<file path="src/rtl/tag_store_nway.sv">
// N-way tag/state store for the L1 caches.
// Each set holds one {tag, MSI state} per way plus a round-robin victim pointer.
// After reset an internal sweep marks every way Invalid. After that, the block
// accepts one lookup or write per cycle. A lookup answers with hit/way/state
// one cycle after it is accepted.
module tag_store_nway #(
  parameter int AWIDTH = 3,
  parameter int TWIDTH = 12,
  parameter int WWIDTH = 1,
  parameter int SWIDTH = 2
) (
  input  logic              clock,
  input  logic              reset,
  input  logic              req_valid,
  output logic              req_ready,
  input  logic              req_write,
  input  logic [AWIDTH-1:0] req_index,
  input  logic [TWIDTH-1:0] req_tag,
  input  logic [WWIDTH-1:0] req_way,
  input  logic [SWIDTH-1:0] req_state,
  output logic              init_done,
  output logic              resp_valid,
  output logic              resp_hit,
  output logic [WWIDTH-1:0] resp_way,
  output logic [SWIDTH-1:0] resp_state
);

  localparam int DEPTH = 1 << AWIDTH;
  localparam int WAYS  = 1 << WWIDTH;
  localparam logic [SWIDTH-1:0] ST_I = '0;

  typedef enum logic {INIT, RUN} fsm_t;

  fsm_t              fsm;
  logic [AWIDTH-1:0] sweep_cnt;

  logic [TWIDTH-1:0] tag_mem   [DEPTH][WAYS];
  logic [SWIDTH-1:0] state_mem [DEPTH][WAYS];
  logic [WWIDTH-1:0] rr_ptr    [DEPTH];

  logic              accept;
  logic              wr_en;
  logic              lk_en;
  logic              hit;
  logic [WWIDTH-1:0] hit_way;
  logic [SWIDTH-1:0] hit_state;
  logic              inv_found;
  logic [WWIDTH-1:0] inv_way;
  logic [WWIDTH-1:0] victim_way;

  assign accept = (fsm == RUN) && req_valid;
  assign wr_en  = accept && req_write;
  assign lk_en  = accept && !req_write;

  // Associative compare of the addressed set: lowest hitting way, lowest Invalid way.
  // NOTE: every output of this block gets a default before the loop, so no latch can be inferred.
  always_comb begin
    hit       = 1'b0;
    hit_way   = '0;
    hit_state = '0;
    inv_found = 1'b0;
    inv_way   = '0;
    // Scanning from the top way down lets the lowest match overwrite the earlier ones.
    for (int w = WAYS - 1; w >= 0; w--) begin
      if (state_mem[req_index][WWIDTH'(w)] != ST_I &&
          tag_mem[req_index][WWIDTH'(w)] == req_tag) begin
        hit       = 1'b1;
        hit_way   = WWIDTH'(w);
        hit_state = state_mem[req_index][WWIDTH'(w)];
      end
      if (state_mem[req_index][WWIDTH'(w)] == ST_I) begin
        inv_found = 1'b1;
        inv_way   = WWIDTH'(w);
      end
    end
    victim_way = inv_found ? inv_way : rr_ptr[req_index];
  end

  // Control FSM: clear sweep, then registered lookup responses.
  // NOTE: state registers use non-blocking assignments so every flop samples pre-edge values.
  always_ff @(posedge clock or posedge reset) begin
    if (reset) begin
      fsm        <= INIT;
      sweep_cnt  <= '0;
      init_done  <= 1'b0;
      req_ready  <= 1'b0;
      resp_valid <= 1'b0;
      resp_hit   <= 1'b0;
      resp_way   <= '0;
      resp_state <= '0;
    end else begin
      case (fsm)
        INIT: begin
          resp_valid <= 1'b0;
          sweep_cnt  <= sweep_cnt + AWIDTH'(1);
          if (sweep_cnt == AWIDTH'(DEPTH - 1)) begin
            fsm       <= RUN;
            init_done <= 1'b1;
            req_ready <= 1'b1;
          end
        end
        RUN: begin
          resp_valid <= lk_en;
          // Response fields are captured at acceptance, so a later write cannot disturb them.
          if (lk_en) begin
            resp_hit   <= hit;
            resp_way   <= hit ? hit_way : victim_way;
            resp_state <= hit ? hit_state : ST_I;
          end
        end
      endcase
    end
  end

  // Storage update: sweep clears one set per cycle in INIT; accepted writes in RUN.
  // NOTE: the arrays have no reset; the sweep provides the only initialisation they need.
  always_ff @(posedge clock) begin
    if (fsm == INIT) begin
      for (int w = 0; w < WAYS; w++) begin
        state_mem[sweep_cnt][WWIDTH'(w)] <= ST_I;
      end
      rr_ptr[sweep_cnt] <= '0;
    end else if (wr_en) begin
      tag_mem[req_index][req_way]   <= req_tag;
      state_mem[req_index][req_way] <= req_state;
      if (req_state != ST_I && req_way == rr_ptr[req_index]) begin
        rr_ptr[req_index] <= rr_ptr[req_index] + WWIDTH'(1);
      end
    end
  end

endmodule

</file>
<file path="config.mk">
export PLATFORM = asap7
export DESIGN_NAME = tag_store_nway
export DESIGN_NICKNAME = d
export VERILOG_FILES = /design/src/rtl/tag_store_nway.sv
export SDC_FILE = /design/constraint.sdc
export NUM_CORES = 1
export LEC_CHECK = 0
export BUFFER_PORTS_ARGS = -buffer_cell BUFx2_ASAP7_75t_R
export CAP_MARGIN = 30
export CORE_UTILIZATION = 31
export CORNER = TC
export DETAILED_ROUTE_END_ITERATION = 8
export MAX_ROUTING_LAYER = M5
export PLACE_DENSITY = 0.5
export SLEW_MARGIN = 5
export SYNTH_ARGS = -nofsm -noshare
export SYNTH_HDL_FRONTEND = slang
export SYNTH_SLANG_ARGS = --single-unit
</file>
<file path="constraint.sdc">
# times in ps, capacitances in fF
create_clock -name clock -period 355 [get_ports clock]
set_input_delay 35.5 -clock clock [delete_from_list [all_inputs] [get_ports clock]]
set_output_delay 35.5 -clock clock [all_outputs]
set_load 0.5 [all_outputs]
</file>
==> results of run 1 <==
[sequential cells by signal (all words and copies together) (netlist names)]
name / cells
fsm: 1
sweep_cnt: 3
state_mem: 16
rr_ptr: 8
init_done: 1
tag_mem: 96
resp_hit: 1
resp_way: 1
resp_valid: 1
resp_state: 2
[through the flow]
stage / hold slack (ps) / instance area [um2] / setup slack, ps
2_1_floorplan: 35.1 / 92.9 / 7.94
3_3_place_gp: 53.1 / 98.8 / -3.04
3_5_place_dp: 53.5 / 98.8 / -4.10
4_1_cts: 0.197 / 106 / 20.8
5_1_grt: 0.0645 / 106 / 8.24
6_report: -0.187 / 106 / 21.1
[cells in the final DEF (no fill, tap or decap), drive strengths merged]
master | Yosys | final
AND3 | 16 | 16
OR4 | 11 | 11
OAI21 | 7 | 7
OA211 | 50 | 50
AOI211 | 3 | 3
AO32 | 7 | 7
OA21 | 10 | 10
INV | 77 | 83
NOR3 | 1 | 1
AO21 | 127 | 127
AO22 | 4 | 4
AO33 | 1 | 1
DFFHQN | 120 | 120
NOR2 | 110 | 110
AND4 | 7 | 7
AND2 | 18 | 18
BUF | 54 | 115
DFFASRHQN | 10 | 10
OR2 | 4 | 4
NAND2 | 73 | 73
XNOR2 | 15 | 15
TIEHI | 1 | 10
OA33 | 1 | 1
AOI21 | 5 | 5
OR3 | 8 | 8
[area by class of cell]
| cell class | instances | area [um2] | area share |
|---|---|---|---|
| Multi-Input combinational cell | 478 | 46.1 | 0.434 |
| Sequential cell | 130 | 38.8 | 0.365 |
| Timing Repair Buffer | 89 | 7.80 | 0.0735 |
| Clock buffer | 26 | 5.41 | 0.0509 |
| Tap cell | 126 | 3.67 | 0.0346 |
| Inverter | 77 | 3.43 | 0.0323 |
| Clock inverter | 6 | 0.583 | 0.00549 |
| Tie cell | 10 | 0.437 | 0.00412 |
[where the power goes]
part           leakage [uW]  total, uW  internal (uW)  switching, uW
clock network       0.00882        516            324            191
logic                0.0521        270            160            110
registers            0.0289        626            561           64.7
total                0.0898       1410           1050            366
[worst max-delay path, stage by stage, from the launching register on]
cell and delay (ps):
DFFASRHQNx1 68, INVx2 21, AND3x1 34, AND2x2 37, OR2x2 34, OA21x2 32, AO33x2 40, AND4x1 34
AO21x2 18
[metal layers]
layer / vias up / share of wire / GRT usage
M1: 2568 / - / -
M2: 3520 / 0.47 / 0.163
M3: 174 / 0.46 / 0.128
M4: 20 / 0.051 / 0.0203
M5: 0 / 0.0098 / 0.0108
M6: 0 / 0 / -
M7: - / 0 / -
[worst min path at each step]
stage | endpoint | slack [ps] | cells after the start
detailed placement | rr_ptr[7] | 54 | 1
CTS | resp_state[1] | 0.2 | 4
finish | resp_way | -0.2 | 4
global placement | rr_ptr[7] | 53 | 1
global route | resp_state[1] | 0.06 | 4
floorplan | fsm | 35 | 1
[cells by family after synthesis]
kind of cell    after synthesis  synth area share
simple gates                248             0.239
compound gates              215             0.233
buf+inv                     131            0.0821
flops                       130             0.419
xor+xnor                     15            0.0260
other cells                   1          0.000473
==> results.md, run 1 <==
* Status: finished with violations
* Violated checks: hold timing
* Vias in the first global route at 5,827
* Post-CTS sizing at 0
* Fin. Hold Viols at 3
* Share of the synthesized area in the top cell type at 0.378
* Startpoint types: flip-flop
* Synth warn at 1
* Final HPWL DP at 1290 um
* WL/cell at 2.06 um
* Hold Crit Class: in2async
* Yosys top cell by area: DFFHQNx1
* Register-to-register setup slack at 21 ps
* CTS Buf Count at 17
* Synth cell types at 31
* Core Util, Final at 0.362
* Crit path time final at 334 ps
* Skew-Pair Late Insertion Delay at 85 ps
* Dominant synthesized flop cell: DFFHQNx1
* M4 wire len at 99 um
* Final total power at 1410 uW
* CTS HTree Levels at 4
* Setup violations, final at 0
* Fraction of registers with async set or reset after synthesis at 0.0769
* Fin Setup TNS at 0 ps
* Post-CTS Hold Buffers at 17
* Top cells by count, synth: AO21x1 (125), DFFHQNx1 (120), NOR2x1 (110), INVx1 (73), NAND2x1 (73)
* Die Height at 19.3 um
* # diodes at 0
* Max rail drop VDD at 3.84 mV
* GP Congestion at 0.575
* Total number of vias at 6,282
* Fmax at 3.00 GHz
* Max-cap violations at 0
* DRT Wirelength at 1940 um
* Worst Tran Pin Value at 131 ps
* Worst path arrival time at 404 ps
* # DRC at 0
* Worst Setup End Kind: flip-flop
* Vias per cell at 6.67
* Share of layout cells above drive strength 1 at 0.279
* Clock Pin Slew Worst Setup and Hold Paths at 15 ps
* Reg2reg start: fsm
* RSZ-0062 raised after global routing: no
* Grt ovf at 0
* M3 WL at 902 um
* Synthesized cell area at 92.5 um2
* Final ANT Viol Nets at 0
* CTS tree: built
* Area grow syn2layout at 14.8%
* Nets at 825
* Total core area at 293 um2
* Port Buffers at 28
* Count of pins over their slew limit at 0
* First-pass GRT wire length at 3050 um
* CTS sink count at 130
* Root Buffer: BUFx4
* CTS max path bufs at 2
* Synth top area cells: DFFHQNx1 (38%), AO21x1 (12%), NOR2x1 (10%)
* Pwr dens at 13,300 mW/mm2
* Num rows at 63
* Mean Syn Cell Area at 0.125 um2
* Post CTS Setup Buffer Count at 0
* Cells after Synth at 740
* GRT Total Usage at 0.0860
* CP Launch Point: fsm
* Crit Path Max Fanout at 9
* M2 wire length at 920 um
* WP data required at 425 ps
* Largest net degree at the start of global routing at 71
* Fill count at 1,498
* Leakage at 0.0898 uW
* Worst hold margin at -0.187 ps
* Seq/Total Area, Yosys at 0.419
* Post-synthesis register bit count at 130
* Final worst-path cycle share at 0.940
* DRT iter0 DRCs at 135
* Die Wd at 19.3 um
* Fin cells at 942
* I/O pin cnt at 29
* CP Class: reg2reg
* Critical R2R Capture: rr_ptr[6]
* Cells on worst reg2reg path at 8
* Effective utilization at floorplan at 0.316
* Worst rel slew slack at 0.592
* Critical Path End: rr_ptr[6]
* Die area at 371 um2
* # placed instances at 891
* Final Skew at 5.85 ps
* Most frequent cell after synthesis: AO21x1
* Drt first pass iters at 3
Note: power is estimated with default switching activity, not from simulation.
==> run 2, diff against run 1 <==
--- a/config.mk
+++ b/config.mk
@@ -5,13 +5,14 @@
 export SDC_FILE = /design/constraint.sdc
 export NUM_CORES = 1
 export LEC_CHECK = 0
+export ABC_CLOCK_PERIOD_IN_PS = 341
 export BUFFER_PORTS_ARGS = -buffer_cell BUFx2_ASAP7_75t_R
 export CAP_MARGIN = 30
 export CORE_UTILIZATION = 31
 export CORNER = TC
 export DETAILED_ROUTE_END_ITERATION = 8
 export MAX_ROUTING_LAYER = M5
-export PLACE_DENSITY = 0.5
+export PLACE_DENSITY = 0.48
 export SLEW_MARGIN = 5
 export SYNTH_ARGS = -nofsm -noshare
 export SYNTH_HDL_FRONTEND = slang
==> constraint.sdc (replaced) <==
# times in ps, capacitances in fF
create_clock -name clock -period 341 [get_ports clock]
set_input_delay 34.1 -clock clock [delete_from_list [all_inputs] [get_ports clock]]
set_output_delay 34.1 -clock clock [all_outputs]
set_load 0.5 [all_outputs]
==> run 2 against run 1 <==
Against the previous run:
- the flow now finishes without violations
- utilization grew 0.29 points
- sequential power grew 4.2%
- clock skew shrank 0.84 ps
- critical path depth is the same
- clock power grew 19%
- first-iteration DRC count is the same
- count of clock-buffer cells in the layout grew 3
- critical path type unchanged
- largest cell class unchanged
==> results.md, run 2 (synthesis gave the netlist of run 1 again) <==
* Status: completed (was finished with violations)
* Grt ovf at 0 (unchanged)
* Port Buffers at 28 (unchanged)
* WHS Path Cells at 3
* DRT Wirelength at 1900 um (was 1940 um)
* CTS max path bufs at 2 (unchanged)
* Final ANT Viol Nets at 0 (unchanged)
* I/O pin cnt at 29 (unchanged)
* Dpl ws at -24.0 ps (was -4.10 ps)
* Worst path arrival time at 397 ps (was 404 ps)
* WP data required at 411 ps (was 425 ps)
* DRT iter0 DRCs at 135 (unchanged)
* CTS Buf Count at 17 (unchanged)
* Drt first pass iters at 3 (unchanged)
* Nets at 826 (was 825)
* Top Registers: tag_mem (96), state_mem (16), rr_ptr (8) (unchanged)
* Leakage at 0.0914 uW (was 0.0898 uW)
* Max stage delay on crit path at 82 ps (was 68 ps)
* Setup violations, final at 0 (unchanged)
* Max-cap violations at 0 (unchanged)
* Skew-Pair Late Insertion Delay at 84 ps (was 85 ps)
* Max rail drop VDD at 3.66 mV (was 3.84 mV)
* Total core area at 293 um2 (unchanged)
* Final HPWL DP at 1300 um (was 1290 um)
* # diodes at 0 (unchanged)
* CTS sink count at 130 (unchanged)
* Die Height at 19.3 um (unchanged)
* Post-CTS sizing at 0 (unchanged)
* Vias in the first global route at 5,911 (was 5,827)
* M3 WL at 941 um (was 902 um)
* Top sig layer: M5 (unchanged)
* Area grow syn2layout at 15.7% (was 14.8%)
* Post-route setup slack at 14.0 ps (was 21.1 ps)
* Crit Path Max Fanout at 7 (was 9)
* Fmax at 3.06 GHz (was 3.00 GHz)
* Final worst-path cycle share at 0.959 (was 0.940)
* Cells on worst reg2reg path at 8 (unchanged)
* CTS tree: built (unchanged)
* RSZ-0062 raised after global routing: no (unchanged)
* M4 wire len at 87 um (was 99 um)
* CP Class: reg2reg (unchanged)
* Worst Tran Pin Value at 126 ps (was 131 ps)
* Crit-path leading delay family: simple AND/OR/NAND/NOR gates (unchanged)
* Effective utilization at floorplan at 0.316 (unchanged)
* CP max stage cell: DFFASRHQNx1 (unchanged)
* Share of layout cells above drive strength 1 at 0.282 (was 0.279)
* Startpoint types: flip-flop (unchanged)
* Fin. Hold Viols at 0 (was 3)
* Total number of vias at 6,193 (was 6,282)
* Post-CTS Hold Buffers at 19 (was 17)
* Multi-input logic area at 46.1 um2 (about the same)
* # DRC at 0 (unchanged)
* Reg with most FFs: tag_mem (unchanged)
* GRT Total Usage at 0.0838 (was 0.0860)
* Hold Crit Class: in2reg (was in2async)
* Count of pins over their slew limit at 0 (unchanged)
* Die area at 371 um2 (unchanged)
* CTS HTree Levels at 4 (unchanged)
* Crit path time final at 327 ps (was 334 ps)
* First-pass GRT wire length at 3010 um (was 3050 um)
* Chain of cells forming the critical path: INVx2 -> AND3x2 -> AND2x2 -> OR2x2 -> OA21x2 -> AO33x2 -> AND4x1 -> AO21x2 (was INVx2 -> AND3x1 -> AND2x2 -> OR2x2 -> OA21x2 -> AO33x2 -> AND4x1 -> AO21x2)
* Worst rel slew slack at 0.606 (was 0.592)
* Vias per cell at 6.57 (was 6.67)
* Worst hold margin at 3.13 ps (was -0.187 ps)
* Flip-flop count of the largest register after layout at 96 (unchanged)
* Pwr dens at 14,400 mW/mm2 (was 13,300 mW/mm2)
* Worst Setup End Kind: flip-flop (unchanged)
* Post CTS Setup Buffer Count at 0 (unchanged)
* Clock Pin Slew Worst Setup and Hold Paths at 16 ps (was 15 ps)
* Reg area at 38.8 um2 (unchanged)
* Commonest non-fill, non-tap cell in the layout: AO21x1 (unchanged)
* Root Buffer: BUFx4 (unchanged)
* Crit path buffers/inverters at 1 (unchanged)
* Num rows at 63 (unchanged)
* Largest net degree at the start of global routing at 35 (was 71)
* WL/cell at 2.01 um (was 2.06 um)
* WP depth at 8 (unchanged)
* Fill count at 1,433 (was 1,498)
* Final Skew at 5.01 ps (was 5.85 ps)
* Die Wd at 19.3 um (unchanged)
* M2 wire length at 853 um (was 920 um)
* Commonest cells after routing, fill and taps aside: AO21x1 (125), DFFHQNx1 (120), NOR2x1 (110), INVx1 (73), NAND2x1 (73) (unchanged)
* GP Congestion at 0.577 (was 0.575)
run 2: through the flow:
stage / util / cells / area [um2] / power, uW / TNS [ps]
3_3_place_gp: 0.337 / 892 / 98.7 / 940 / -147
2_1_floorplan: - / 749 / 92.9 / 905 / -0.00999
3_5_place_dp: 0.337 / 892 / 98.7 / 941 / -191
6_report: 0.365 / 943 / 107 / 1550 / 0
5_1_grt: 0.365 / 943 / 107 / 1590 / 0
4_1_cts: 0.365 / 943 / 107 / 1550 / 0
run 2: final timing paths:
check,to,slack [ps],from
max in group asynchronous,resp_valid,275,reset
setup reg to reg,rr_ptr[6],14,fsm
min in group asynchronous,init_done,8,reset
hold reg to reg,rr_ptr[7],53,rr_ptr[7]
hold / removal,tag_mem[7][14],3,req_tag[2]
setup / recovery,rr_ptr[6],14,fsm
run 2: where the power goes:
group	switching (uW)	internal [uW]	total [uW]	leakage (uW)
combinational	114	165	279	0.0519
clock	199	415	614	0.0105
sequential	67.9	584	652	0.0289
total	381	1160	1550	0.0914
run 2: area by class of cell:
| class | instances | share of cell area |
|---|---|---|
| flip-flops and latches | 130 | 0.362 |
| tie cells | 10 | 0.00409 |
| clock inverters | 3 | 0.00313 |
| repair buffers | 90 | 0.0715 |
| clock buffers | 29 | 0.0620 |
| inverters | 77 | 0.0320 |
| well taps | 126 | 0.0343 |
| multi-input cells | 478 | 0.431 |
run 2: routing by layer:
metal / up-vias / global-route usage
M6: 0 / -
M2: 3414 / 0.150
M3: 196 / 0.133
M1: 2570 / -
M5: 0 / 0.0106
M4: 13 / 0.0182
M7: - / -
run 2: worst reg2reg max path: stages (launching register included):
cell and delay (ps):
DFFASRHQNx1 82, INVx2 17, AND3x2 39, AND2x2 27, OR2x2 26, OA21x2 33
AO33x2 39, AND4x1 33, AO21x2 18
==> run 3, diff against run 2 <==
--- a/config.mk
+++ b/config.mk
@@ -8,11 +8,12 @@
 export ABC_CLOCK_PERIOD_IN_PS = 341
 export BUFFER_PORTS_ARGS = -buffer_cell BUFx2_ASAP7_75t_R
 export CAP_MARGIN = 30
-export CORE_UTILIZATION = 31
+export CORE_MARGIN = 1.5
+export CORE_UTILIZATION = 45
 export CORNER = TC
 export DETAILED_ROUTE_END_ITERATION = 8
 export MAX_ROUTING_LAYER = M5
-export PLACE_DENSITY = 0.48
+export PLACE_DENSITY = 0.63
 export SLEW_MARGIN = 5
 export SYNTH_ARGS = -nofsm -noshare
 export SYNTH_HDL_FRONTEND = slang
==> run 3 against run 2 <==
Against the previous run:
- clock skew increased by 0.70 ps
- hold slack got worse by 1.1 ps
- critical path depth unchanged
- clock power decreased by 25%
- routed wire length decreased by 4.5%
- largest power group unchanged
- global-route usage increased by 1.3 points
- critical path type unchanged
- register-to-register slack improved by 10 ps
- die area decreased by 19%
- total power decreased by 9.5%
- sequential cell count unchanged
==> results.md, run 3 (synthesis gave the netlist of run 1 again) <==
* I/O pin cnt at 29 (unchanged)
* Global routing's busiest layer: M2 (unchanged)
* CTS HTree Levels at 4 (unchanged)
* Vias per cell at 6.83 (was 6.57)
* Crit path time final at 317 ps (was 327 ps)
* Worst Tran Pin Value at 123 ps (was 126 ps)
* Skew-Pair Late Insertion Delay at 84 ps (about the same)
* Area grow syn2layout at 13.4% (was 15.7%)
* # DRC at 0 (unchanged)
* M3 WL at 922 um (was 941 um)
* Final Skew at 5.71 ps (was 5.01 ps)
* Final worst-path cycle share at 0.930 (was 0.959)
* Flip-flop count of the largest register after layout at 96 (unchanged)
* Status: completed (unchanged)
* Max rail drop VDD at 4.12 mV (was 3.66 mV)
* Reg with most FFs: tag_mem (unchanged)
* Port Buffers at 28 (unchanged)
* CTS tree: built (unchanged)
* Worst rel slew slack at 0.614 (was 0.606)
* Die Height at 17.3 um (was 19.3 um)
* Pwr dens at 13,300 mW/mm2 (was 14,400 mW/mm2)
* Clock Pin Slew Worst Setup and Hold Paths at 15 ps (was 16 ps)
* RSZ-0062 raised after global routing: no (unchanged)
* Fill count at 1,058 (was 1,433)
* Setup violations, final at 0 (unchanged)
* Startpoint types: flip-flop (unchanged)
* Effective utilization at floorplan at 0.460 (was 0.316)
* Fmax at 3.15 GHz (was 3.06 GHz)
* Worst path arrival time at 386 ps (was 397 ps)
* # placed instances at 868 (was 892)
* Vias in the first global route at 5,939 (was 5,911)
* CTS sink count at 130 (unchanged)
* Worst hold margin at 2.06 ps (was 3.13 ps)
* Design area at 105 um2 (was 107 um2)
* WL/cell at 1.97 um (was 2.01 um)
* Commonest cells after routing, fill and taps aside: AO21x1 (125), DFFHQNx1 (120), NOR2x1 (110), INVx1 (73), NAND2x1 (73) (unchanged)
* Commonest non-fill, non-tap cell in the layout: AO21x1 (unchanged)
* Post-CTS sizing at 0 (unchanged)
* DRT iter0 DRCs at 153 (was 135)
* M4 Use GR at 0.0156 (was 0.0182)
* Count of pins over their slew limit at 0 (unchanged)
* Top Registers: tag_mem (96), state_mem (16), rr_ptr (8) (unchanged)
* CTS max path bufs at 2 (unchanged)
* DRT Wirelength at 1810 um (was 1900 um)
* Die area at 301 um2 (was 371 um2)
* M2 wire length at 753 um (was 853 um)
* Total number of vias at 6,300 (was 6,193)
* Global routing usage on M2 at 0.169 (was 0.150)
* Total core area at 201 um2 (was 293 um2)
* Hold Crit Class: in2reg (unchanged)
* WP data required at 410 ps (was 411 ps)
* Fin. Hold Viols at 0 (unchanged)
* First-pass GRT wire length at 2920 um (was 3010 um)
* Final HPWL DP at 1230 um (was 1300 um)
* # diodes at 0 (unchanged)
* Die Wd at 17.3 um (was 19.3 um)
* Fin Setup TNS at 0 ps (unchanged)
* Drt first pass iters at 4 (was 3)
* Leakage at 0.0887 uW (was 0.0914 uW)
* M4 wire len at 100 um (was 87 um)
* Post-placement cell area at 98.1 um2 (was 98.7 um2)
* Share of layout cells above drive strength 1 at 0.283 (was 0.282)
* Grt ovf at 0 (unchanged)
* Final ANT Viol Nets at 0 (unchanged)
* Post-route setup slack at 24.0 ps (was 14.0 ps)
* Root Buffer: BUFx4 (unchanged)
* GRT Total Usage at 0.0973 (was 0.0838)
* Fin cells at 923 (was 943)
* Worst Setup End Kind: flip-flop (unchanged)
* Max-cap violations at 0 (unchanged)
* Dpl ws at -14.7 ps (was -24.0 ps)
* Num rows at 52 (was 63)
* CTS Buf Count at 17 (unchanged)
* GP Congestion at 0.655 (was 0.577)
* Crit Path Max Fanout at 8 (was 7)
* GRT M3 Usage at 0.157 (was 0.133)
* Largest net degree at the start of global routing at 34 (was 35)
* Nets at 828 (was 826)
* CP Class: reg2reg (unchanged)
run 3: cell types whose count changed in the layout (fill, tap and decap cells not counted):
cell	delta
BUFx6f	+4
BUFx4f	-1
INVx6	-2
BUFx3	-6
INVx3	+6
BUFx24	-4
BUFx2	+7
BUFx10	-2
run 3: power by group:
| part | internal, uW | total [uW] | switching, uW |
|---|---|---|---|
| logic | 166 | 281 | 114 |
| clock network | 279 | 463 | 184 |
| registers | 585 | 654 | 69.3 |
| total | 1030 | 1400 | 367 |
run 3: timing repair:
action	CTS	global route
hold buffers	21	2
endpoints found under the hold margin	107	11
setup buffers	0	0
run 3: final timing paths:
path | startpoint | to | slack (ps) | cells after the start
worst min-delay path | req_tag[11] | tag_mem[2][23] | 2 | 3
worst min register to register | rr_ptr[7] | rr_ptr[7] | 54 | 1
worst max register to register | fsm | rr_ptr[6] | 24 | 8
worst max-delay path | fsm | rr_ptr[6] | 24 | 8
min in group asynchronous | reset | sweep_cnt[0] | 17 | 5
max in group asynchronous | reset | fsm | 296 | 5
run 3: metal layers:
metal,part of all wire,up-vias
M1,-,2574
M2,0.42,3449
M3,0.51,239
M4,0.055,38
M5,0.021,0
M6,0,0
M7,0,-
run 3: critical path, stage by stage, from the launching register on:
cell,delay [ps]
DFFASRHQNx1,69
INVx2,14
AND3x2,38
AND2x2,26
OR2x2,26
OA21x2,35
AO33x2,41
AND4x1,33
AO21x2,17
run 3: area by class of cell:
type / count / area (um2) / share of cell area
clock buffer: 25 / 4.58 / 0.0436
clock inverter: 7 / 0.539 / 0.00514
inverter: 77 / 3.43 / 0.0327
multi-input combinational: 478 / 46.1 / 0.439
sequential: 130 / 38.8 / 0.370
tap: 104 / 3.03 / 0.0289
tie: 10 / 0.437 / 0.00417
timing repair buffer: 92 / 8.00 / 0.0763
run 3: per-stage QoR:
stage,utilization,total power [uW]
finish,0.522,1400
global route,0.522,1440
CTS,0.521,1400
detailed placement,0.488,942
global placement,0.488,939
floorplan,-,905
